This run uses the IHP SG13G2 PDK with a modified .lib file. The gates' delay, capacitance and power values were changed, so the results differ from those of the original IHP SG13G2. The other PDK files (.lef, .gds, wire RC) are unchanged.

==> src/rtl/timer_pkg.sv <==
// Shared definitions for the MM:SS countdown timer.
//   state_t        - controller states IDLE / RUN / PAUSE (done and load_err
//                    are output pulses, not states)
//   BCD9, BCD5     - largest value of a units digit and of a tens digit
//   preset_legal() - true when all four preset digits form a valid MM:SS value
package timer_pkg;

  typedef enum logic [1:0] {
    IDLE  = 2'b00,
    RUN   = 2'b01,
    PAUSE = 2'b10
  } state_t;

  localparam logic [3:0] BCD9 = 4'd9;
  localparam logic [3:0] BCD5 = 4'd5;

  function automatic logic preset_legal(input logic [3:0] mh,
                                        input logic [3:0] ml,
                                        input logic [3:0] sh,
                                        input logic [3:0] sl);
    return (mh <= BCD5) && (ml <= BCD9) && (sh <= BCD5) && (sl <= BCD9);
  endfunction

endpackage

==> src/rtl/bcd_down_digit.sv <==
// One BCD digit of a down-counting borrow chain (purely combinational).
//   digit      - current digit value
//   borrow_in  - decrement request from the less significant stage
//   result     - digit after the optional decrement
//   borrow_out - set when the digit wrapped from 0 to MAX
module bcd_down_digit #(
  parameter logic [3:0] MAX = 4'd9
) (
  input  logic [3:0] digit,
  input  logic       borrow_in,
  output logic [3:0] result,
  output logic       borrow_out
);

  always_comb begin
    result     = digit;
    borrow_out = 1'b0;
    if (borrow_in) begin
      if (digit == 4'd0) begin
        result     = MAX;
        borrow_out = 1'b1;
      end else begin
        result = digit - 4'd1;
      end
    end
  end

endmodule

==> src/rtl/countdown_timer.sv <==
// MM:SS countdown timer, decrementing once every TICK_DIV clk cycles.
//   clk                       - system clock, rising edge
//   reset                     - asynchronous, active-low
//   load, ld_mh/ld_ml/ld_sh/ld_sl - preset request and BCD preset digits
//   start, pause, clear       - control pulses (priority clear > load > pause > start)
//   MH, ML, SH, SL            - registered BCD count digits
//   running                   - high while counting
//   done                      - one-cycle pulse when the count reaches 00:00
//   load_err                  - one-cycle pulse after a rejected preset
module countdown_timer #(
  parameter int unsigned TICK_DIV = 50_000_000
) (
  input  logic       clk,
  input  logic       reset,
  input  logic       load,
  input  logic [3:0] ld_mh,
  input  logic [3:0] ld_ml,
  input  logic [3:0] ld_sh,
  input  logic [3:0] ld_sl,
  input  logic       start,
  input  logic       pause,
  input  logic       clear,
  output logic [3:0] MH,
  output logic [3:0] ML,
  output logic [3:0] SH,
  output logic [3:0] SL,
  output logic       running,
  output logic       done,
  output logic       load_err
);

  import timer_pkg::*;

  localparam int unsigned     PW       = $clog2(TICK_DIV);
  localparam logic [PW-1:0]   PRE_LAST = PW'(TICK_DIV - 1);

  state_t          state, state_nxt;
  logic [PW-1:0]   presc, presc_nxt;
  logic [3:0]      mh_nxt, ml_nxt, sh_nxt, sl_nxt;
  logic            done_nxt, err_nxt;

  logic            tick;
  logic            b_sl, b_sh, b_ml, b_mh;
  logic [3:0]      dec_mh, dec_ml, dec_sh, dec_sl;
  logic            count_nz;

  assign tick     = (state == RUN) && (presc == PRE_LAST);
  assign count_nz = |{MH, ML, SH, SL};

  bcd_down_digit #(.MAX(BCD9)) u_sl (.digit(SL), .borrow_in(tick), .result(dec_sl), .borrow_out(b_sl));
  bcd_down_digit #(.MAX(BCD5)) u_sh (.digit(SH), .borrow_in(b_sl), .result(dec_sh), .borrow_out(b_sh));
  bcd_down_digit #(.MAX(BCD9)) u_ml (.digit(ML), .borrow_in(b_sh), .result(dec_ml), .borrow_out(b_ml));
  bcd_down_digit #(.MAX(BCD5)) u_mh (.digit(MH), .borrow_in(b_ml), .result(dec_mh), .borrow_out(b_mh));

  always_comb begin
    state_nxt = state;
    presc_nxt = presc;
    mh_nxt    = MH;
    ml_nxt    = ML;
    sh_nxt    = SH;
    sl_nxt    = SL;
    done_nxt  = 1'b0;
    err_nxt   = 1'b0;

    if (clear) begin
      state_nxt = IDLE;
      presc_nxt = '0;
      mh_nxt    = '0;
      ml_nxt    = '0;
      sh_nxt    = '0;
      sl_nxt    = '0;
    end else if (load && (state != RUN)) begin
      // A load while counting is dropped entirely, so pause/start still apply.
      if (preset_legal(ld_mh, ld_ml, ld_sh, ld_sl)) begin
        state_nxt = IDLE;
        presc_nxt = '0;
        mh_nxt    = ld_mh;
        ml_nxt    = ld_ml;
        sh_nxt    = ld_sh;
        sl_nxt    = ld_sl;
      end else begin
        err_nxt = 1'b1;
      end
    end else if (pause && (state == RUN)) begin
      state_nxt = PAUSE;
    end else if (start && (state != RUN) && count_nz) begin
      state_nxt = RUN;
      if (state == IDLE) presc_nxt = '0;
    end else if (state == RUN) begin
      if (tick) begin
        presc_nxt = '0;
        // A borrow out of the tens-of-minutes digit would mean 00:00 wrapping.
        if (!b_mh) begin
          mh_nxt = dec_mh;
          ml_nxt = dec_ml;
          sh_nxt = dec_sh;
          sl_nxt = dec_sl;
          if ({dec_mh, dec_ml, dec_sh, dec_sl} == '0) begin
            state_nxt = IDLE;
            done_nxt  = 1'b1;
          end
        end
      end else begin
        presc_nxt = presc + PW'(1);
      end
    end
  end

  always_ff @(posedge clk or negedge reset) begin
    if (!reset) begin
      state    <= IDLE;
      presc    <= '0;
      MH       <= '0;
      ML       <= '0;
      SH       <= '0;
      SL       <= '0;
      running  <= 1'b0;
      done     <= 1'b0;
      load_err <= 1'b0;
    end else begin
      state    <= state_nxt;
      presc    <= presc_nxt;
      MH       <= mh_nxt;
      ML       <= ml_nxt;
      SH       <= sh_nxt;
      SL       <= sl_nxt;
      running  <= (state_nxt == RUN);
      done     <= done_nxt;
      load_err <= err_nxt;
    end
  end

endmodule

==> config.mk <==
export PLATFORM = ihp-sg13g2
export DESIGN_NAME = countdown_timer
export DESIGN_NICKNAME = d
export VERILOG_FILES = /design/src/rtl/timer_pkg.sv /design/src/rtl/bcd_down_digit.sv /design/src/rtl/countdown_timer.sv
export SDC_FILE = /design/constraint.sdc
export NUM_CORES = 1
export LEC_CHECK = 0
export BUFFER_PORTS_ARGS = -buffer_cell sg13g2_buf_4
export CAP_MARGIN = 10
export CORE_MARGIN = 20
export CORE_UTILIZATION = 57
export DETAILED_ROUTE_END_ITERATION = 16
export LIB_FILES = /design/modified/sg13g2_stdcell_typ_1p20V_25C.lib
export PLACE_DENSITY = 0.79
export SLEW_MARGIN = 20
export SYNTH_ARGS = -nofsm -noshare
export SYNTH_HDL_FRONTEND = slang
export SYNTH_SLANG_ARGS = --single-unit
==> constraint.sdc <==
create_clock -name clk -period 2.6 [get_ports clk]
set_input_delay 0.52 -clock clk [delete_from_list [all_inputs] [get_ports clk]]
set_output_delay 0.52 -clock clk [all_outputs]
set_load 0.05 [all_outputs]
==> ihp-sg13g2_excerpts/config.mk <==
# Excerpt of ihp-sg13g2/config.mk
# The design's config.mk overrides what is set with ?=.
export DONT_USE_CELLS += \
sg13g2_lgcp_1 \
sg13g2_sighold \
sg13g2_slgcp_1 \
sg13g2_dfrbp_2
export IO_PLACER_V ?= Metal2
export IO_PLACER_H ?= Metal3
export MIN_ROUTING_LAYER    ?= Metal2
export MAX_ROUTING_LAYER    ?= Metal5
==> ihp-sg13g2_excerpts/tech.lef <==
# Excerpt of ihp-sg13g2/lef/sg13g2_tech.lef
LAYER Metal2
  TYPE ROUTING ;
  DIRECTION VERTICAL ;
  PITCH 0.48 ;
  WIDTH 0.20 ;
END Metal2
LAYER Metal3
  TYPE ROUTING ;
  DIRECTION HORIZONTAL ;
  PITCH 0.42 ;
  WIDTH 0.20 ;
END Metal3
LAYER Metal4
  TYPE ROUTING ;
  DIRECTION VERTICAL ;
  PITCH 0.48 ;
  WIDTH 0.20 ;
END Metal4
LAYER Metal5
  TYPE ROUTING ;
  DIRECTION HORIZONTAL ;
  PITCH 0.42 ;
  WIDTH 0.20 ;
END Metal5
# Excerpt of ihp-sg13g2/lef/sg13g2_stdcell.lef
SITE CoreSite
  CLASS CORE ;
  SIZE 0.48 BY 3.78 ;
END CoreSite
==> ihp-sg13g2_excerpts/setRC.tcl <==
# Excerpt of ihp-sg13g2/setRC.tcl
# kohm/um and pF/um, for estimates until the routed wires are extracted.
set_layer_rc -layer Metal2 -resistance 2.53519E-03 -capacitance 1.69121E-04
set_layer_rc -layer Metal3 -resistance 1.54329E-03 -capacitance 1.82832E-04
set_layer_rc -layer Metal4 -resistance 6.31424E-04 -capacitance 1.66454E-04
set_layer_rc -layer Metal5 -resistance 6.84051E-04 -capacitance 8.57431E-05
set_wire_rc -signal -resistance 2.07259E-03 -capacitance 1.73072E-04
set_wire_rc -clock -resistance 2.48603E-03 -capacitance 1.44812E-04
==> ihp-sg13g2_excerpts/modified/cells.lib <==
/* modified .lib: these are not the original PDK's values */
/* Excerpt of the modified library that the flow read. It holds, for a selection of cell families,
   the type with the most total area after synthesis (run 1). Some cells of the worst setup path
   after layout (run 1) are included. Some of that path's arcs have their delay table, with only the
   index points near the path's slews and loads. The other tables are samples, cut to their first
   index points. Everything else is left out. */
/* /design/modified/sg13g2_stdcell_typ_1p20V_25C.lib (modified) */
library (sg13g2_stdcell_typ_1p20V_25C) {
  delay_model : table_lookup;
  capacitive_load_unit (1,pf);
  leakage_power_unit : "1pW";
  time_unit : "1ns";
  voltage_unit : "1V";
  input_threshold_pct_fall : 50;
  input_threshold_pct_rise : 50;
  nom_voltage : 1.2;
  output_threshold_pct_fall : 50;
  output_threshold_pct_rise : 50;
  slew_lower_threshold_pct_fall : 20;
  slew_lower_threshold_pct_rise : 20;
  slew_upper_threshold_pct_fall : 80;
  slew_upper_threshold_pct_rise : 80;
  power_lut_template (POWER_7x7ds1) {
    variable_1 : input_transition_time;
    variable_2 : total_output_net_capacitance;
  }
  lu_table_template (TIMING_DELAY_7x7ds1) {
    variable_1 : input_net_transition;
    variable_2 : total_output_net_capacitance;
  }
  power_lut_template (passive_POWER_7x1ds1) {
    variable_1 : input_transition_time;
  }
  cell (sg13g2_a21oi_2) {
    area : 14.5152;
    pin (Y) {
      direction : "output";
      function : "!((A1*A2)+B1)";
      timing () {
        related_pin : "A2";
        timing_sense : negative_unate;
        timing_type : combinational;
        cell_fall (TIMING_DELAY_7x7ds1) {
          index_1 ("0.0966, 0.174");
          index_2 ("0.001, 0.0468");
          values ( \
            "0.0577084, 0.147262", \
            "0.0727747, 0.174367" \
          );
        }
      }
    }
    pin (A1) {
      direction : "input";
      capacitance : 0.00465043;
      rise_capacitance : 0.00460649;
      fall_capacitance : 0.00469437;
    }
    pin (A2) {
      direction : "input";
      capacitance : 0.00486422;
      rise_capacitance : 0.00493709;
      fall_capacitance : 0.00479136;
    }
    pin (B1) {
      direction : "input";
      capacitance : 0.00451209;
      rise_capacitance : 0.00462532;
      fall_capacitance : 0.00439885;
    }
  }
  cell (sg13g2_a22oi_1) {
    area : 10.8486;
    cell_leakage_power : 193.022;
    pin (Y) {
      direction : "output";
      function : "!((A1*A2)+(B1*B2))";
      internal_power () {
        related_pin : "B2";
        rise_power (POWER_7x7ds1) {
          index_1 ("0.0186, 0.0966, 0.174");
          index_2 ("0.001, 0.0234");
          values ( \
            "0.00369023, 0.00403869", \
            "0.0033126, 0.00371623", \
            "0.00338733, 0.00368855" \
          );
        }
      }
    }
    pin (A1) {
      direction : "input";
      capacitance : 0.00248289;
      rise_capacitance : 0.00246446;
      fall_capacitance : 0.00250132;
    }
    pin (A2) {
      direction : "input";
      capacitance : 0.00247655;
      rise_capacitance : 0.00251765;
      fall_capacitance : 0.00243546;
    }
    pin (B1) {
      direction : "input";
      capacitance : 0.0024303;
      rise_capacitance : 0.00254004;
      fall_capacitance : 0.00232056;
    }
    pin (B2) {
      direction : "input";
      capacitance : 0.00241231;
      rise_capacitance : 0.00246303;
      fall_capacitance : 0.0023616;
    }
  }
  cell (sg13g2_and2_1) {
    area : 9.072;
    cell_leakage_power : 385.308;
    pin (X) {
      direction : "output";
      function : "(A*B)";
    }
    pin (A) {
      direction : "input";
      capacitance : 0.00223745;
      rise_capacitance : 0.00223905;
      fall_capacitance : 0.00223585;
    }
    pin (B) {
      direction : "input";
      capacitance : 0.00223179;
      rise_capacitance : 0.00227876;
      fall_capacitance : 0.00218481;
    }
  }
  cell (sg13g2_and4_1) {
    area : 14.5152;
    pin (X) {
      direction : "output";
      function : "(A*B*C*D)";
      timing () {
        related_pin : "B";
        timing_sense : positive_unate;
        timing_type : combinational;
        cell_rise (TIMING_DELAY_7x7ds1) {
          index_1 ("0.174, 0.3294");
          index_2 ("0.001, 0.0234");
          values ( \
            "0.173338, 0.254899", \
            "0.208404, 0.292798" \
          );
        }
      }
    }
    pin (A) {
      direction : "input";
      capacitance : 0.0020854;
      rise_capacitance : 0.00207363;
      fall_capacitance : 0.00209716;
    }
    pin (B) {
      direction : "input";
      capacitance : 0.0021963;
      rise_capacitance : 0.00222663;
      fall_capacitance : 0.00216595;
    }
    pin (C) {
      direction : "input";
      capacitance : 0.00219225;
      rise_capacitance : 0.00223077;
      fall_capacitance : 0.00215372;
    }
    pin (D) {
      direction : "input";
      capacitance : 0.00219925;
      rise_capacitance : 0.00224609;
      fall_capacitance : 0.00215241;
    }
  }
  cell (sg13g2_buf_1) {
    area : 7.2576;
    pin (X) {
      direction : "output";
      function : "A";
      timing () {
        related_pin : "A";
        timing_sense : positive_unate;
        timing_type : combinational;
        cell_fall (TIMING_DELAY_7x7ds1) {
          index_1 ("0.0966, 0.174");
          index_2 ("0.001, 0.0234, 0.039");
          values ( \
            "0.0624013, 0.103759, 0.129272", \
            "0.0769573, 0.119329, 0.144921" \
          );
        }
      }
    }
    pin (A) {
      direction : "input";
      capacitance : 0.00201442;
      rise_capacitance : 0.00204053;
      fall_capacitance : 0.0019883;
    }
  }
  cell (sg13g2_buf_8) {
    area : 23.5872;
    cell_leakage_power : 1108.3;
    pin (X) {
      direction : "output";
      function : "A";
    }
    pin (A) {
      direction : "input";
      capacitance : 0.00762354;
      rise_capacitance : 0.00775088;
      fall_capacitance : 0.00749622;
    }
  }
  cell (sg13g2_dfrbpq_1) {
    area : 48.9888;
    cell_leakage_power : 842.351;
    pin (Q) {
      direction : "output";
      function : "IQ";
      timing () {
        related_pin : "CLK";
        timing_sense : non_unate;
        timing_type : rising_edge;
        cell_fall (TIMING_DELAY_7x7ds1) {
          index_1 ("0.0186, 0.0966, 0.174");
          index_2 ("0.0234, 0.039, 0.0648");
          values ( \
            "0.217483, 0.25348, 0.312893", \
            "0.256727, 0.292867, 0.352249", \
            "0.282991, 0.319092, 0.378455" \
          );
        }
      }
    }
    pin (CLK) {
      direction : "input";
      capacitance : 0.00274198;
      rise_capacitance : 0.00293966;
      fall_capacitance : 0.00251136;
      internal_power () {
        rise_power (passive_POWER_7x1ds1) {
          index_1 ("0.0186, 0.0966, 0.174");
          values ( \
            "0.0170121, 0.0164172, 0.0164578" \
          );
        }
      }
    }
    pin (D) {
      direction : "input";
      capacitance : 0.00140542;
      rise_capacitance : 0.00139543;
      fall_capacitance : 0.00141542;
    }
    pin (RESET_B) {
      direction : "input";
      capacitance : 0.00503579;
      rise_capacitance : 0.00504562;
      fall_capacitance : 0.0050276;
    }
    ff (IQ,IQN) {
      clear : "RESET_B'";
      clocked_on : "CLK";
      next_state : "D";
    }
  }
  cell (sg13g2_inv_1) {
    area : 5.4432;
    cell_leakage_power : 86.9444;
    pin (Y) {
      direction : "output";
      function : "!(A)";
      timing () {
        related_pin : "A";
        timing_sense : negative_unate;
        timing_type : combinational;
        cell_rise (TIMING_DELAY_7x7ds1) {
          index_1 ("0.0186, 0.0966, 0.174");
          index_2 ("0.001, 0.0234, 0.039");
          values ( \
            "0.0158348, 0.0653706, 0.0986655", \
            "0.0306717, 0.0980818, 0.132703", \
            "0.0380837, 0.123993, 0.162652" \
          );
        }
      }
    }
    pin (A) {
      direction : "input";
      capacitance : 0.00235131;
      rise_capacitance : 0.00239374;
      fall_capacitance : 0.00230888;
    }
  }
  cell (sg13g2_mux2_1) {
    area : 18.144;
    cell_leakage_power : 573.97;
    pin (X) {
      direction : "output";
      function : "(!S*A0)+(S*A1)";
      timing () {
        related_pin : "A0";
        timing_sense : positive_unate;
        timing_type : combinational;
        cell_rise (TIMING_DELAY_7x7ds1) {
          index_1 ("0.0186, 0.0966");
          index_2 ("0.001, 0.0234");
          values ( \
            "0.0536561, 0.101618", \
            "0.0777754, 0.125964" \
          );
        }
      }
    }
    pin (A0) {
      direction : "input";
      capacitance : 0.00222444;
      rise_capacitance : 0.00225841;
      fall_capacitance : 0.00219046;
    }
    pin (A1) {
      direction : "input";
      capacitance : 0.00230769;
      rise_capacitance : 0.00234152;
      fall_capacitance : 0.00227386;
    }
    pin (S) {
      direction : "input";
      capacitance : 0.00404025;
      rise_capacitance : 0.00407727;
      fall_capacitance : 0.00400322;
    }
  }
  cell (sg13g2_nand2b_2) {
    area : 14.5152;
    pin (Y) {
      direction : "output";
      function : "!(!A_N*B)";
      timing () {
        related_pin : "B";
        timing_sense : negative_unate;
        timing_type : combinational;
        cell_fall (TIMING_DELAY_7x7ds1) {
          index_1 ("0.174, 0.3294");
          index_2 ("0.001, 0.0468");
          values ( \
            "0.0427728, 0.146441", \
            "0.0540418, 0.186518" \
          );
        }
      }
    }
    pin (A_N) {
      direction : "input";
      capacitance : 0.00167176;
      rise_capacitance : 0.00169639;
      fall_capacitance : 0.00164713;
    }
    pin (B) {
      direction : "input";
      capacitance : 0.0042679;
      rise_capacitance : 0.00433837;
      fall_capacitance : 0.00419743;
    }
  }
  cell (sg13g2_nand4_1) {
    area : 10.8864;
    cell_leakage_power : 206.037;
    pin (Y) {
      direction : "output";
      function : "!(A*B*C*D)";
    }
    pin (A) {
      direction : "input";
      capacitance : 0.00218198;
      rise_capacitance : 0.00220588;
      fall_capacitance : 0.00215808;
    }
    pin (B) {
      direction : "input";
      capacitance : 0.00228786;
      rise_capacitance : 0.0023613;
      fall_capacitance : 0.0022144;
    }
    pin (C) {
      direction : "input";
      capacitance : 0.00230209;
      rise_capacitance : 0.0023852;
      fall_capacitance : 0.00221899;
    }
    pin (D) {
      direction : "input";
      capacitance : 0.0022795;
      rise_capacitance : 0.00237217;
      fall_capacitance : 0.00218684;
    }
  }
  cell (sg13g2_nor2_1) {
    area : 7.2576;
    cell_leakage_power : 153.408;
    pin (Y) {
      direction : "output";
      function : "!(A+B)";
    }
    pin (A) {
      direction : "input";
      capacitance : 0.00243254;
      rise_capacitance : 0.00240974;
      fall_capacitance : 0.00245534;
    }
    pin (B) {
      direction : "input";
      capacitance : 0.00233525;
      rise_capacitance : 0.00239422;
      fall_capacitance : 0.00227627;
    }
  }
  cell (sg13g2_nor3_2) {
    area : 16.3296;
    pin (Y) {
      direction : "output";
      function : "!(A+B+C)";
      timing () {
        related_pin : "B";
        timing_sense : negative_unate;
        timing_type : combinational;
        cell_rise (TIMING_DELAY_7x7ds1) {
          index_1 ("0.0186, 0.0966");
          index_2 ("0.001, 0.0468, 0.078");
          values ( \
            "0.0659915, 0.274783, 0.414778", \
            "0.0910285, 0.304458, 0.445006" \
          );
        }
      }
    }
    pin (A) {
      direction : "input";
      capacitance : 0.00460775;
      rise_capacitance : 0.00455513;
      fall_capacitance : 0.00466038;
    }
    pin (B) {
      direction : "input";
      capacitance : 0.00460144;
      rise_capacitance : 0.00460012;
      fall_capacitance : 0.00460275;
    }
    pin (C) {
      direction : "input";
      capacitance : 0.00445748;
      rise_capacitance : 0.00459452;
      fall_capacitance : 0.00432043;
    }
  }
  cell (sg13g2_o21ai_1) {
    area : 9.072;
    cell_leakage_power : 336.862;
    pin (Y) {
      direction : "output";
      function : "!((A1+A2)*B1)";
      timing () {
        related_pin : "A1";
        timing_sense : negative_unate;
        timing_type : combinational;
        cell_rise (TIMING_DELAY_7x7ds1) {
          index_1 ("0.0186, 0.0966");
          index_2 ("0.001, 0.0234, 0.039");
          values ( \
            "0.0568153, 0.190083, 0.281336", \
            "0.0810461, 0.217627, 0.309121" \
          );
        }
      }
      internal_power () {
        related_pin : "B1";
        rise_power (POWER_7x7ds1) {
          index_1 ("0.0186, 0.0966");
          index_2 ("0.001, 0.0234");
          values ( \
            "0.00195054, 0.00254204", \
            "0.0017739, 0.00227019" \
          );
        }
      }
    }
    pin (A1) {
      direction : "input";
      capacitance : 0.00289953;
      rise_capacitance : 0.00297919;
      fall_capacitance : 0.00281987;
    }
    pin (A2) {
      direction : "input";
      capacitance : 0.00287292;
      rise_capacitance : 0.00303368;
      fall_capacitance : 0.00271215;
    }
    pin (B1) {
      direction : "input";
      capacitance : 0.00276028;
      rise_capacitance : 0.00283767;
      fall_capacitance : 0.00268289;
    }
  }
  cell (sg13g2_or2_1) {
    area : 9.072;
    cell_leakage_power : 203.364;
    pin (X) {
      direction : "output";
      function : "(A+B)";
      timing () {
        related_pin : "A";
        timing_sense : positive_unate;
        timing_type : combinational;
        cell_rise (TIMING_DELAY_7x7ds1) {
          index_1 ("0.0186, 0.0966");
          index_2 ("0.001, 0.0234");
          values ( \
            "0.045657, 0.0990962", \
            "0.0757596, 0.129623" \
          );
        }
      }
    }
    pin (A) {
      direction : "input";
      capacitance : 0.00246875;
      rise_capacitance : 0.0024593;
      fall_capacitance : 0.00247819;
    }
    pin (B) {
      direction : "input";
      capacitance : 0.00229712;
      rise_capacitance : 0.00234896;
      fall_capacitance : 0.00224527;
    }
  }
  cell (sg13g2_xnor2_1) {
    area : 14.5152;
    cell_leakage_power : 274.621;
    pin (Y) {
      direction : "output";
      function : "!(A^B)";
      timing () {
        related_pin : "A";
        timing_sense : non_unate;
        timing_type : combinational;
        cell_rise (TIMING_DELAY_7x7ds1) {
          index_1 ("0.0186, 0.0966, 0.174");
          index_2 ("0.001, 0.0234");
          values ( \
            "0.0429729, 0.147268", \
            "0.0647309, 0.172681", \
            "0.0782473, 0.19463" \
          );
        }
      }
    }
    pin (A) {
      direction : "input";
      capacitance : 0.00545314;
      rise_capacitance : 0.00548533;
      fall_capacitance : 0.00542094;
    }
    pin (B) {
      direction : "input";
      capacitance : 0.00493566;
      rise_capacitance : 0.00495632;
      fall_capacitance : 0.004915;
    }
  }
}
# results with the modified .lib
; The excerpt's cells in the synthesized netlist (run 1)
[synth_cells_by_type]
columns = cell, n, area_um2
row1 = dfrbpq_1, 47, 2302.5
row2 = o21ai_1, 55, 499.0
row3 = a22oi_1, 27, 292.9
row4 = nor2_1, 26, 188.7
row5 = nand4_1, 17, 185.1
row6 = and2_1, 16, 145.2
row7 = inv_1, 23, 125.2
row8 = and4_1, 7, 101.6
row9 = buf_8, 4, 94.3
row10 = buf_1, 11, 79.8
row11 = or2_1, 7, 63.5
row12 = mux2_1, 3, 54.4
row13 = xnor2_1, 3, 43.5
row14 = a21oi_2, 2, 29.0
row15 = nor3_2, 1, 16.3
row16 = nand2b_2, 1, 14.5
row17 = other types (17), 149, 1545.9
row18 = all cells, 399, 5781.5

; Worst setup path after layout (run 1), arc by arc
; With extracted wires. A load is pins plus wire; the timer also models wire resistance, so a delay can differ from the table's value at that load.
[layout_launch]
path_kind = register -> register
launch_clock_arrival_ns = 0.1540
[layout_arcs]
columns = cell, arc, edge_in_out, input_wire_delay_ns, input_transition_ns, fanout, load_pF, arc_delay_ns, out_arrival_ns
row1 = dfrbpq_1, CLK->Q, rise->fall, 0.0000, 0.0320, 7, 0.0280, 0.2346, 0.3886
row2 = nor4_2, A->Y, fall->rise, 0.0004, 0.0950, 6, 0.0296, 0.3138, 0.7027
row3 = and4_1, B->X, rise->rise, 0.0007, 0.3045, 3, 0.0186, 0.2686, 0.9720
row4 = a21oi_2, A2->Y, rise->fall, 0.0002, 0.0983, 6, 0.0287, 0.1119, 1.0841
row5 = nor3_2, B->Y, fall->rise, 0.0005, 0.0867, 7, 0.0375, 0.2572, 1.3418
row6 = nand2b_2, B->Y, rise->fall, 0.0004, 0.2685, 5, 0.0305, 0.1271, 1.4693
row7 = buf_1, A->X, fall->fall, 0.0007, 0.1049, 6, 0.0282, 0.1132, 1.5832
row8 = o21ai_1, A1->Y, fall->rise, 0.0003, 0.0684, 1, 0.0043, 0.0922, 1.6756
[layout_capture]
arrival_time_ns = 1.6757
required_ns = 2.6241
setup_slack_ns = 0.9484

# results with the modified .lib
==> results of run 1 <==
## how the worst min path moves through the flow
stage,start,to,slack (ns),depth (start not counted)
floorplan,presc[7],presc[7],0.26,2
global placement,presc[7],presc[7],0.28,2
detailed placement,presc[7],presc[7],0.28,2
CTS,presc[7],presc[7],0.29,2
global route,presc[7],presc[7],0.31,2
finish,presc[7],presc[7],0.29,2
## per-stage QoR
step	hold slack, ns	area, µm²	cells	util	power, mW
2_1_floorplan	0.265	5780	399	-	1.91
3_3_place_gp	0.277	6350	447	0.669	2.03
3_5_place_dp	0.285	6350	447	0.669	2.03
4_1_cts	0.294	6490	457	0.685	2.34
5_1_grt	0.313	6490	457	0.685	2.40
6_report	0.293	6490	457	0.685	2.34
## cell families after synthesis
family	Yosys count	share of synthesized area
buffers and inverters	43	0.0596
xor gates and xnor gates	6	0.0151
DFF	47	0.398
muxes	3	0.00941
AOI/OAI and AO/OA	113	0.195
and+or+nand+nor	187	0.323
## registers in the layout (all words and copies together) (netlist names)
| register | flops |
|---|---|
| MH | 4 |
| ML | 4 |
| SH | 4 |
| SL | 4 |
| done | 1 |
| load_err | 1 |
| presc | 26 |
| running | 1 |
| state | 2 |
## Yosys cell counts, types with 8 or more instances
library cell	n
a22oi_1	27
nand2b_1	14
nor4_1	9
inv_1	23
and3_1	8
and2_1	16
buf_1	11
o21ai_1	55
nor3_1	18
nand4_1	17
a21oi_1	18
nand2_1	23
dfrbpq_1	47
nor2_1	26
a21o_1	9
nand3_1	18
## power breakdown
part | switching [mW] | internal [mW] | total [mW]
Sequential | 0.0347 | 1.59 | 1.62
Clock | 0.158 | 0.152 | 0.310
Combinational | 0.234 | 0.171 | 0.405
Total | 0.426 | 1.91 | 2.34
## layout by cell type, fill, tap and decap left out, types with 8 or more instances in the layout
cell	count
o21ai_1	55
a21o_1	9
a21oi_1	18
and2_1	16
nor3_1	18
a22oi_1	27
dfrbpq_1	47
buf_1	28
nor2_1	26
inv_1	23
nor4_1	9
nand3_1	18
nand4_1	17
nand2b_1	14
nand2_1	23
buf_4	50
and3_1	8
## layout make-up
cell class                      count  area share
Multi-Input combinational cell    309       0.483
Sequential cell                    47       0.355
Timing Repair Buffer               68       0.121
Inverter                           23      0.0193
Clock buffer                       10      0.0224
## layer usage
layer / global-route usage / share of wire / vias up
Metal3: 0.143 / 0.48 / 111
Metal4: 0.000238 / 0.058 / 3
Metal1: - / - / 1611
Metal2: 0.203 / 0.46 / 1475
Metal5: 0 / 0.0014 / -
## worst min-delay path, stage by stage (launching register included)
cell,delay (ns)
dfrbpq_1,0.19
o21ai_1,0.04
o21ai_1,0.03
==> results.txt, run 1 <==
Reg2reg setup slack - 0.95 ns
# H-tree levels - 3
Synth Flop Type - dfrbpq_1
Average wire per standard cell - 26.5 µm
Post-Syn Area - 0.00578 mm²
P_leak - 487 nW
Vias in the first global route - 3111
Diode count - 0
Total CTS buffers - 9
Synth area leader - dfrbpq_1
Die Wd - 141 µm
Stages on worst setup path - 7
Worst R2R End - presc[22]
Data arrival time of the worst path - 1.68 ns
Yosys warning total - 1
RSZ-0062 raised after global routing - no
RR Startpoint - SH[0]
Largest net degree at the start of global routing - 9
Gpl congestion - 0.513
Worst Setup EP - presc[22]
Share of layout cells above drive strength 1 - 0.136
Initial drt markers - 259
Effective utilization at floorplan - 0.610
Max Cap Violations - 0
Critical Path Sink Type - flop
First-pass GRT wire length - 19.3 mm
Die area - 0.0198 mm²
IO buf count - 40
Area Growth Syn to Fin - 12.3%
Skew-Pair Late Insertion Delay - 0.16 ns
Post-synthesis net count - 421
Crit-path leading delay family - simple AND/OR/NAND/NOR gates
DRC viols - 0
Via count - 3200
Number of I/O pins - 41
Avg Cell Area, Syn - 14.5 µm²
Final period utilization - 0.635
Tap cells - 0
Multi-input gate area - 0.00314 mm²
GRT Resource Usage Total - 0.0848
Metal4 WL post-DR - 701 µm
Worst R2R Path Depth - 7
Worst relative slew slack - 0.818
Tightest Hold Check Type - reg2reg
Flops & latches, synth - 47
Worst path cell trace - nor4_2, and4_1, a21oi_2, nor3_2, nand2b_2, buf_1, o21ai_1
Area contributors post-synth - dfrbpq_1, o21ai_1, a22oi_1
CTS tree - done
Status - completed
Largest stage delay, worst path - 0.31 ns
CTS max path bufs - 2
Unique masters post-synth - 33
Crit path launch type - flop
Metal2 wire length - 5.58 mm
Hold Vio Cnt, Final - 0
Max-fanout violation count - 0
Crit Path Class - reg2reg
# fillers - 472
PnR worst setup slack - 0.948 ns
Routed Metal3 length - 5.83 mm
Register Area - 0.00230 mm²
PostCTS Resize Cnt - 0
Root buffer cell - buf_4
Fin nets - 480
Grt ovf - 0
Post-synthesis cell count - 399
Drt via density - 7.00
CP Data Required Time - 2.62 ns
Initial antenna violation count - 0
Drt pass-1 iters - 4
Worst-Margin Slew - 0.457 ns
Dpl hpwl - 9.37 mm
Post-route ant nets - 0
Cts hold-fix bufs - 0
Die Y - 141 µm
Worst Skew - 0.00355 ns
Setup WS pre-CTS - 0.974 ns
Crit Path Max Fanout - 7
Sequential-to-total area share from yosys stat - 0.398
Critical path launch point - SH[0]
CP Buf/Inv Count - 1
Setup Buffers After CTS - 0
Minimum clock period - 1.65 ns
# setup viols final - 0
Fmax - 0.605 GHz
Clock sink total - 47
Post-synth top area share - 0.398
Clock transition at path regs - 0.03 ns
Row Count - 25
Core area - 0.00948 mm²
Total routed wirelength - 12.1 mm
Max Slew Vio Count - 0
Peak VDD IR - 3.03 mV
Fin Setup TNS - 0 ns
Pwr Density - 360 mW/mm²
Critical-path top delay cell - nor4_2
(Power assumes the default switching activity.)
==> run 2: changes to the inputs <==
--- a/config.mk
+++ b/config.mk
@@ -5,13 +5,14 @@
 export SDC_FILE = /design/constraint.sdc
 export NUM_CORES = 1
 export LEC_CHECK = 0
+export ABC_AREA = 1
 export BUFFER_PORTS_ARGS = -buffer_cell sg13g2_buf_4
 export CAP_MARGIN = 10
 export CORE_MARGIN = 20
 export CORE_UTILIZATION = 57
 export DETAILED_ROUTE_END_ITERATION = 16
 export LIB_FILES = /design/modified/sg13g2_stdcell_typ_1p20V_25C.lib
-export PLACE_DENSITY = 0.79
+export PLACE_DENSITY = 0.8
 export SLEW_MARGIN = 20
 export SYNTH_ARGS = -nofsm -noshare
 export SYNTH_HDL_FRONTEND = slang
==> constraint.sdc (replaced) <==
create_clock -name clk -period 1.7 [get_ports clk]
set_input_delay 0.34 -clock clk [delete_from_list [all_inputs] [get_ports clk]]
set_output_delay 0.34 -clock clk [all_outputs]
set_load 0.05 [all_outputs]
# results with the modified .lib
==> run 2 against run 1 <==
Effect of this change: first-iteration DRC count is 26% lower; largest cell class unchanged; via count fell by 7.0%; sequential power rose by 57%; global-route usage down 0.14 points; final cell count rose by 11%; die area fell by 2.9%; area after synthesis shrank 4.1%; non-clock buffer count shrank 13; critical path depth increased by 6; sequential share of layout area up 0.84 points.
==> results.txt, run 2 <==
Skew-Pair Late Insertion Delay - 0.16 ns (about the same)
Pwr Density - 582 mW/mm² (was 360 mW/mm²)
Sw Ratio - 0.184 (was 0.182)
Max reg flops - 26 (unchanged)
Area contributors post-synth - dfrbpq_1, nand2_1, inv_1 (was dfrbpq_1, o21ai_1, a22oi_1)
Routed Metal3 length - 5.12 mm (was 5.83 mm)
Sequential-to-total area share from yosys stat - 0.415 (was 0.398)
Post-route ant nets - 0 (unchanged)
Metal4 WL post-DR - 559 µm (was 701 µm)
Dpl cell area - 0.00620 mm² (was 0.00635 mm²)
Worst R2R End - ML[1] (was presc[22])
Critical Path Sink Type - flop (unchanged)
Commonest cells post-synth - inv_1, nand2_1, nand3_1, dfrbpq_1, o21ai_1 (was o21ai_1, dfrbpq_1, a22oi_1, nor2_1)
Critical path launch point - presc[0] (was SH[0])
PostCTS Resize Cnt - 0 (unchanged)
Int Pwr - 3.01 mW (was 1.91 mW)
Metal2 wire length - 5.63 mm (was 5.58 mm)
Dpl hpwl - 9.36 mm (was 9.37 mm)
Data arrival time of the worst path - 1.48 ns (was 1.68 ns)
CP Data Required Time - 1.74 ns (was 2.62 ns)
Final period utilization - 0.849 (was 0.635)
RR Startpoint - presc[0] (was SH[0])
Total CTS buffers - 9 (unchanged)
Share of layout cells above drive strength 1 - 0.164 (was 0.136)
Most frequent cells in the layout - inv_1, nand2_1, nand3_1 (was o21ai_1, buf_4, dfrbpq_1)
Switching pwr - 679 µW (was 426 µW)
Synth Flop Type - dfrbpq_1 (unchanged)
Tap cells - 0 (unchanged)
Average wire per standard cell - 22.5 µm (was 26.5 µm)
Post-route cell area - 0.00634 mm² (was 0.00649 mm²)
Reg2reg setup slack - 0.26 ns (was 0.95 ns)
Most common cell in the synthesized netlist - inv_1 (was o21ai_1)
Minimum clock period - 1.44 ns (was 1.65 ns)
Effective utilization at floorplan - 0.596 (was 0.610)
IO buf count - 40 (unchanged)
# setup viols final - 0 (unchanged)
RSZ-0062 raised after global routing - no (unchanged)
Clk pwr share - 0.127 (was 0.132)
Most common cell after layout, fill and taps aside - inv_1 (was o21ai_1)
DRC viols - 0 (unchanged)
Die Wd - 139 µm (was 141 µm)
Area Growth Syn to Fin - 14.3% (was 12.3%)
CTS tree - done (unchanged)
Diode count - 0 (unchanged)
Worst R2R Path Depth - 13 (was 7)
Initial drt markers - 192 (was 259)
Drt via density - 5.89 (was 7.00)
Peak VDD IR - 7.50 mV (was 3.03 mV)
Cts hold-fix bufs - 0 (unchanged)
Number of I/O pins - 41 (unchanged)
Drt pass-1 iters - 4 (unchanged)
Hold Vio Cnt, Final - 0 (unchanged)
Gpl congestion - 0.503 (was 0.513)
Worst relative slew slack - 0.892 (was 0.818)
Fin nets - 528 (was 480)
Core area - 0.00930 mm² (was 0.00948 mm²)
# H-tree levels - 3 (unchanged)
Yosys warning total - 1 (unchanged)
CTS max path bufs - 2 (unchanged)
Post-synthesis net count - 467 (was 421)
Clock transition at path regs - 0.04 ns (was 0.03 ns)
Top reg by flops - presc (unchanged)
Synth area leader - dfrbpq_1 (unchanged)
Via count - 2976 (was 3200)
Max Cap Violations - 0 (unchanged)
Die area - 0.0192 mm² (was 0.0198 mm²)
Grt ovf - 0 (unchanged)
Status - completed (unchanged)
First-pass GRT wire length - 18.5 mm (was 19.3 mm)
Total routed wirelength - 11.4 mm (was 12.1 mm)
Post-Syn Area - 0.00555 mm² (was 0.00578 mm²)
Crit Path Class - reg2reg (unchanged)
Root buffer cell - buf_4 (unchanged)
Clock sink total - 47 (unchanged)
Post-synthesis cell count - 445 (was 399)
Worst Setup EP - ML[1] (was presc[22])
Tightest Hold Check Type - reg2reg (unchanged)
Flops & latches, synth - 47 (unchanged)
Max Slew Vio Count - 0 (unchanged)
Post-synth top area share - 0.415 (was 0.398)
Worst Skew - 0.00583 ns (was 0.00355 ns)
Unique masters post-synth - 27 (was 33)
Worst-Margin Slew - 0.270 ns (was 0.457 ns)
Fmax - 0.693 GHz (was 0.605 GHz)
GRT Resource Usage Total - 0.0834 (was 0.0848)
Crit path launch type - flop (unchanged)
Setup Buffers After CTS - 0 (unchanged)
Row Count - 25 (unchanged)
Gate power share - 0.186 (was 0.173)
Fin Setup TNS - 0 ns (unchanged)
Largest net degree at the start of global routing - 9 (unchanged)
Vias in the first global route - 3072 (was 3111)
Flop pwr share - 0.687 (was 0.694)
Crit Path Max Fanout - 7 (unchanged)
P_leak - 457 nW (was 487 nW)
Die Y - 139 µm (was 141 µm)
Max-fanout violation count - 0 (unchanged)
Initial antenna violation count - 0 (unchanged)
Avg Cell Area, Syn - 12.5 µm² (was 14.5 µm²)
run 2: changes by cell type after synthesis, sizes merged, moves of 13 or more:
| cell | previous run | this run |
|---|---|---|
| a22oi | 27 | 0 |
| and2 | 16 | 0 |
| buf | 20 | 5 |
| inv | 23 | 113 |
| nand2 | 23 | 97 |
| nand3 | 18 | 53 |
| nor3 | 19 | 6 |
| nor4 | 16 | 2 |
| o21ai | 55 | 32 |
run 2: stage by stage:
stage / util / instances / hold WS [ns] / power (mW) / setup slack (ns)
after floorplan: - / 445 / 0.263 / 3.00 / 0.450
after global placement: 0.666 / 495 / 0.284 / 3.22 / 0.269
after detailed placement: 0.666 / 495 / 0.293 / 3.24 / 0.231
after CTS: 0.682 / 505 / 0.306 / 3.70 / 0.273
after global routing: 0.682 / 505 / 0.316 / 3.81 / 0.138
final: 0.682 / 505 / 0.304 / 3.69 / 0.257
run 2: layer usage:
metal | vias to the layer above | global-route usage | part of all wire
Metal5 | - | 0 | 0.0042
Metal4 | 4 | 0.00145 | 0.049
Metal3 | 90 | 0.137 | 0.45
Metal2 | 1324 | 0.204 | 0.50
Metal1 | 1558 | - | -
run 2: final cells by class:
cell class	instances	area [µm²]
fill	517	2960
multi-input combinational	280	2560
sequential	47	2300
timing repair buffer	55	689
inverter	113	646
clock buffer	10	145
run 2: kinds of logic (layout without fill, tap and decap cells):
kind of cell           after synthesis  after routing  synth area share
buffers and inverters              118            178             0.124
AND/OR/NAND/NOR                    217            217             0.339
AO/OA/AOI/OAI                       59             59             0.110
XOR/XNOR                             1              1           0.00262
multiplexers                         3              3           0.00981
flip-flops                          47             47             0.415
run 2: worst min path at each step:
stage                   from        to  slack (ns)  cells after the start
finish              state[0]  state[0]        0.30                      2
global route        ld_sl[3]     SL[3]        0.32                      3
CTS                 state[0]  state[0]        0.31                      2
detailed placement     SL[0]     SL[0]        0.29                      2
global placement    presc[1]  presc[1]        0.28                      2
floorplan           presc[1]  presc[1]        0.26                      2
run 2: worst max-delay path, stage by stage (launching register included):
cell      delay [ns]
dfrbpq_1        0.23
nand3_1         0.11
nor2_2          0.08
nand3_1         0.09
nor2_2          0.12
nand3_1         0.11
nand2_1         0.04
nand3_1         0.06
nor2b_2         0.07
buf_1           0.12
buf_1           0.13
nand3_1         0.06
o21ai_1         0.04
a21o_1          0.07
run 2: power by group through the flow:
stage	clock network [mW]	registers, mW	logic [mW]
floorplan	0	2.66	0.343
CTS	0.477	2.54	0.684
finish	0.467	2.54	0.685
detailed placement	0	2.56	0.677
global placement	0	2.55	0.666
global route	0.518	2.54	0.747
==> run 3: changes to the inputs <==
==> constraint.sdc (replaced) <==
create_clock -name clk -period 1.5 [get_ports clk]
set_input_delay 0.3 -clock clk [delete_from_list [all_inputs] [get_ports clk]]
set_output_delay 0.3 -clock clk [all_outputs]
set_load 0.05 [all_outputs]
# results with the modified .lib
==> run 3 against run 2 <==
Effect of this change: clock skew down 0.0033 ns; maximum frequency up 5.0%; global-route usage down 0.44 points; sequential power up 13%; via count up 1.4%; critical path type unchanged; largest power group unchanged; highest routed layer unchanged.
==> results.txt, run 3 (synthesis gave the netlist of run 2 again) <==
Row Count - 25 (unchanged)
Max reg flops - 26 (unchanged)
First-pass GRT wire length - 17.7 mm (was 18.5 mm)
Worst R2R Path Depth - 21 (was 13)
Via count - 3019 (was 2976)
Clock sink total - 47 (unchanged)
CTS max path bufs - 2 (unchanged)
Gate power share - 0.192 (was 0.186)
Peak VDD IR - 6.99 mV (was 7.50 mV)
Vias in the first global route - 3069 (was 3072)
Grt ovf - 0 (unchanged)
Average wire per standard cell - 21.1 µm (was 22.5 µm)
Crit path launch type - flop (unchanged)
Post-route ant nets - 0 (unchanged)
Max-fanout violation count - 0 (unchanged)
Drt pass-1 iters - 4 (unchanged)
Worst R2R End - running (was ML[1])
Fin nets - 537 (was 528)
# setup viols final - 0 (unchanged)
Hold_sp - presc[1] (was state[0])
P_leak - 460 nW (was 457 nW)
Worst relative slew slack - 0.930 (was 0.892)
Clk pwr share - 0.122 (was 0.127)
Minimum clock period - 1.37 ns (was 1.44 ns)
Skew-Pair Late Insertion Delay - 0.16 ns (about the same)
Tap cells - 0 (unchanged)
GRT Resource Usage Total - 0.0790 (was 0.0834)
Total CTS buffers - 9 (unchanged)
Hold Path Cell Cnt - 2 (unchanged)
Post-route cell area - 0.00643 mm² (was 0.00634 mm²)
Core area - 0.00930 mm² (unchanged)
Pwr Density - 652 mW/mm² (was 582 mW/mm²)
# H-tree levels - 3 (unchanged)
Max Cap Violations - 0 (unchanged)
Number of I/O pins - 41 (unchanged)
WHS Endpoint - presc[1] (was state[0])
IO buf count - 40 (unchanged)
Root buffer cell - buf_4 (unchanged)
Diode count - 0 (unchanged)
Worst Skew - 0.00256 ns (was 0.00583 ns)
Drt via density - 5.87 (was 5.89)
Switching pwr - 761 µW (was 679 µW)
Status - completed (unchanged)
# fillers - 488 (was 517)
Dpl hpwl - 8.89 mm (was 9.36 mm)
Data arrival time of the worst path - 1.42 ns (was 1.48 ns)
Cts hold-fix bufs - 0 (unchanged)
Flop pwr share - 0.685 (was 0.687)
Initial antenna violation count - 0 (unchanged)
Worst-Margin Slew - 0.175 ns (was 0.270 ns)
Hold Vio Cnt, Final - 0 (unchanged)
Int Pwr - 3.43 mW (was 3.01 mW)
Fmax - 0.728 GHz (was 0.693 GHz)
CP Data Required Time - 1.55 ns (was 1.74 ns)
Gpl congestion - 0.513 (was 0.503)
Critical Path Sink Type - flop (unchanged)
Most frequent cells in the layout - inv_1, nand2_1, nand3_1 (unchanged)
Share of layout cells above drive strength 1 - 0.167 (was 0.164)
Die Y - 139 µm (unchanged)
Clock transition at path regs - 0.03 ns (was 0.04 ns)
Crit Path Class - reg2reg (unchanged)
Fin Setup TNS - 0 ns (unchanged)
DRC viols - 0 (unchanged)
Top reg by flops - presc (unchanged)
Die area - 0.0192 mm² (unchanged)
RR Startpoint - SL[2] (was presc[0])
Sw Ratio - 0.182 (was 0.184)
Area Growth Syn to Fin - 15.9% (was 14.3%)
Reg2reg setup slack - 0.13 ns (was 0.26 ns)
Largest net degree at the start of global routing - 9 (unchanged)
RSZ-0062 raised after global routing - no (unchanged)
Total routed wirelength - 10.8 mm (was 11.4 mm)
Final period utilization - 0.916 (was 0.849)
Initial drt markers - 186 (was 192)
CTS tree - done (unchanged)
Dpl cell area - 0.00623 mm² (was 0.00620 mm²)
Effective utilization at floorplan - 0.596 (unchanged)
Max Slew Vio Count - 0 (unchanged)
Most common cell after layout, fill and taps aside - inv_1 (unchanged)
Die Wd - 139 µm (unchanged)
Tightest Hold Check Type - reg2reg (unchanged)
Crit Path Max Fanout - 5 (was 7)
[run 3: cell count changes in the layout (fill, tap and decap cells not counted)]
cell / change
buf_1: +6
buf_8: +1
buf_2: +2
[run 3: metal layers]
metal | track usage | vias up | routed length (µm) | share of wire
Metal5 | 0 | - | 43 | 0.0040
Metal3 | 0.135 | 69 | 5070 | 0.47
Metal4 | 0.000725 | 2 | 368 | 0.034
Metal1 | - | 1592 | - | -
Metal2 | 0.186 | 1356 | 5370 | 0.49
[run 3: how the worst max path moves through the flow]
stage | startpoint | to | depth (start not counted)
2_1_floorplan | SH[0] | presc[15] | 17
3_3_place_gp | ld_mh[3] | presc[23] | 12
3_5_place_dp | SL[2] | presc[22] | 16
4_1_cts | SL[2] | presc[22] | 16
5_1_grt | SL[2] | running | 21
6_report | SL[2] | running | 21
[run 3: area by class of cell]
cell class / instances / area, µm² / share of cell area
clock buffer: 10 / 145 / 0.0226
timing repair buffer: 64 / 775 / 0.121
inverter: 113 / 646 / 0.101
sequential: 47 / 2300 / 0.358
multi-input combinational: 280 / 2560 / 0.398
[run 3: what timing repair did]
action                                  in CTS  in global routing
hold endpoints to repair                     0                  0
endpoints found under the setup margin       0                  3
resized for setup                            0                  1
setup buffers                                0                  5
[run 3: power by group through the flow]
| stage | Combinational (mW) | Sequential (mW) | Clock [mW] |
|---|---|---|---|
| finish | 0.805 | 2.87 | 0.513 |
| detailed placement | 0.779 | 2.90 | 0 |
| CTS | 0.783 | 2.87 | 0.530 |
| floorplan | 0.388 | 3.01 | 0 |
| global route | 0.867 | 2.88 | 0.569 |
| global placement | 0.773 | 2.90 | 0 |
[run 3: metrics by stage]
stage	instances	power (mW)	util	hold slack, ns	worst slack, ns
finish	514	4.19	0.691	0.286	0.127
global placement	499	3.67	0.669	0.274	0.161
floorplan	445	3.40	-	0.263	0.250
CTS	509	4.19	0.685	0.282	0.132
global route	514	4.31	0.691	0.282	0.00600
detailed placement	499	3.68	0.669	0.278	0.139
[run 3: worst max-delay path, cell delays in order, from the launching register on]
cell and delay [ns]:
dfrbpq_1 0.20, inv_1 0.08, nand2b_2 0.05, nor2_2 0.10
buf_2 0.08, nand3_1 0.05, nor2_1 0.10, nand3_1 0.09
inv_1 0.08, nand3_1 0.07, nand2_1 0.03, nand2_1 0.03
inv_1 0.03, nand2_1 0.03, inv_1 0.02, nand3_1 0.06
nand2_1 0.03, nand2_1 0.03, nand2_1 0.03, nand2_2 0.03
nand2_1 0.02, inv_1 0.02
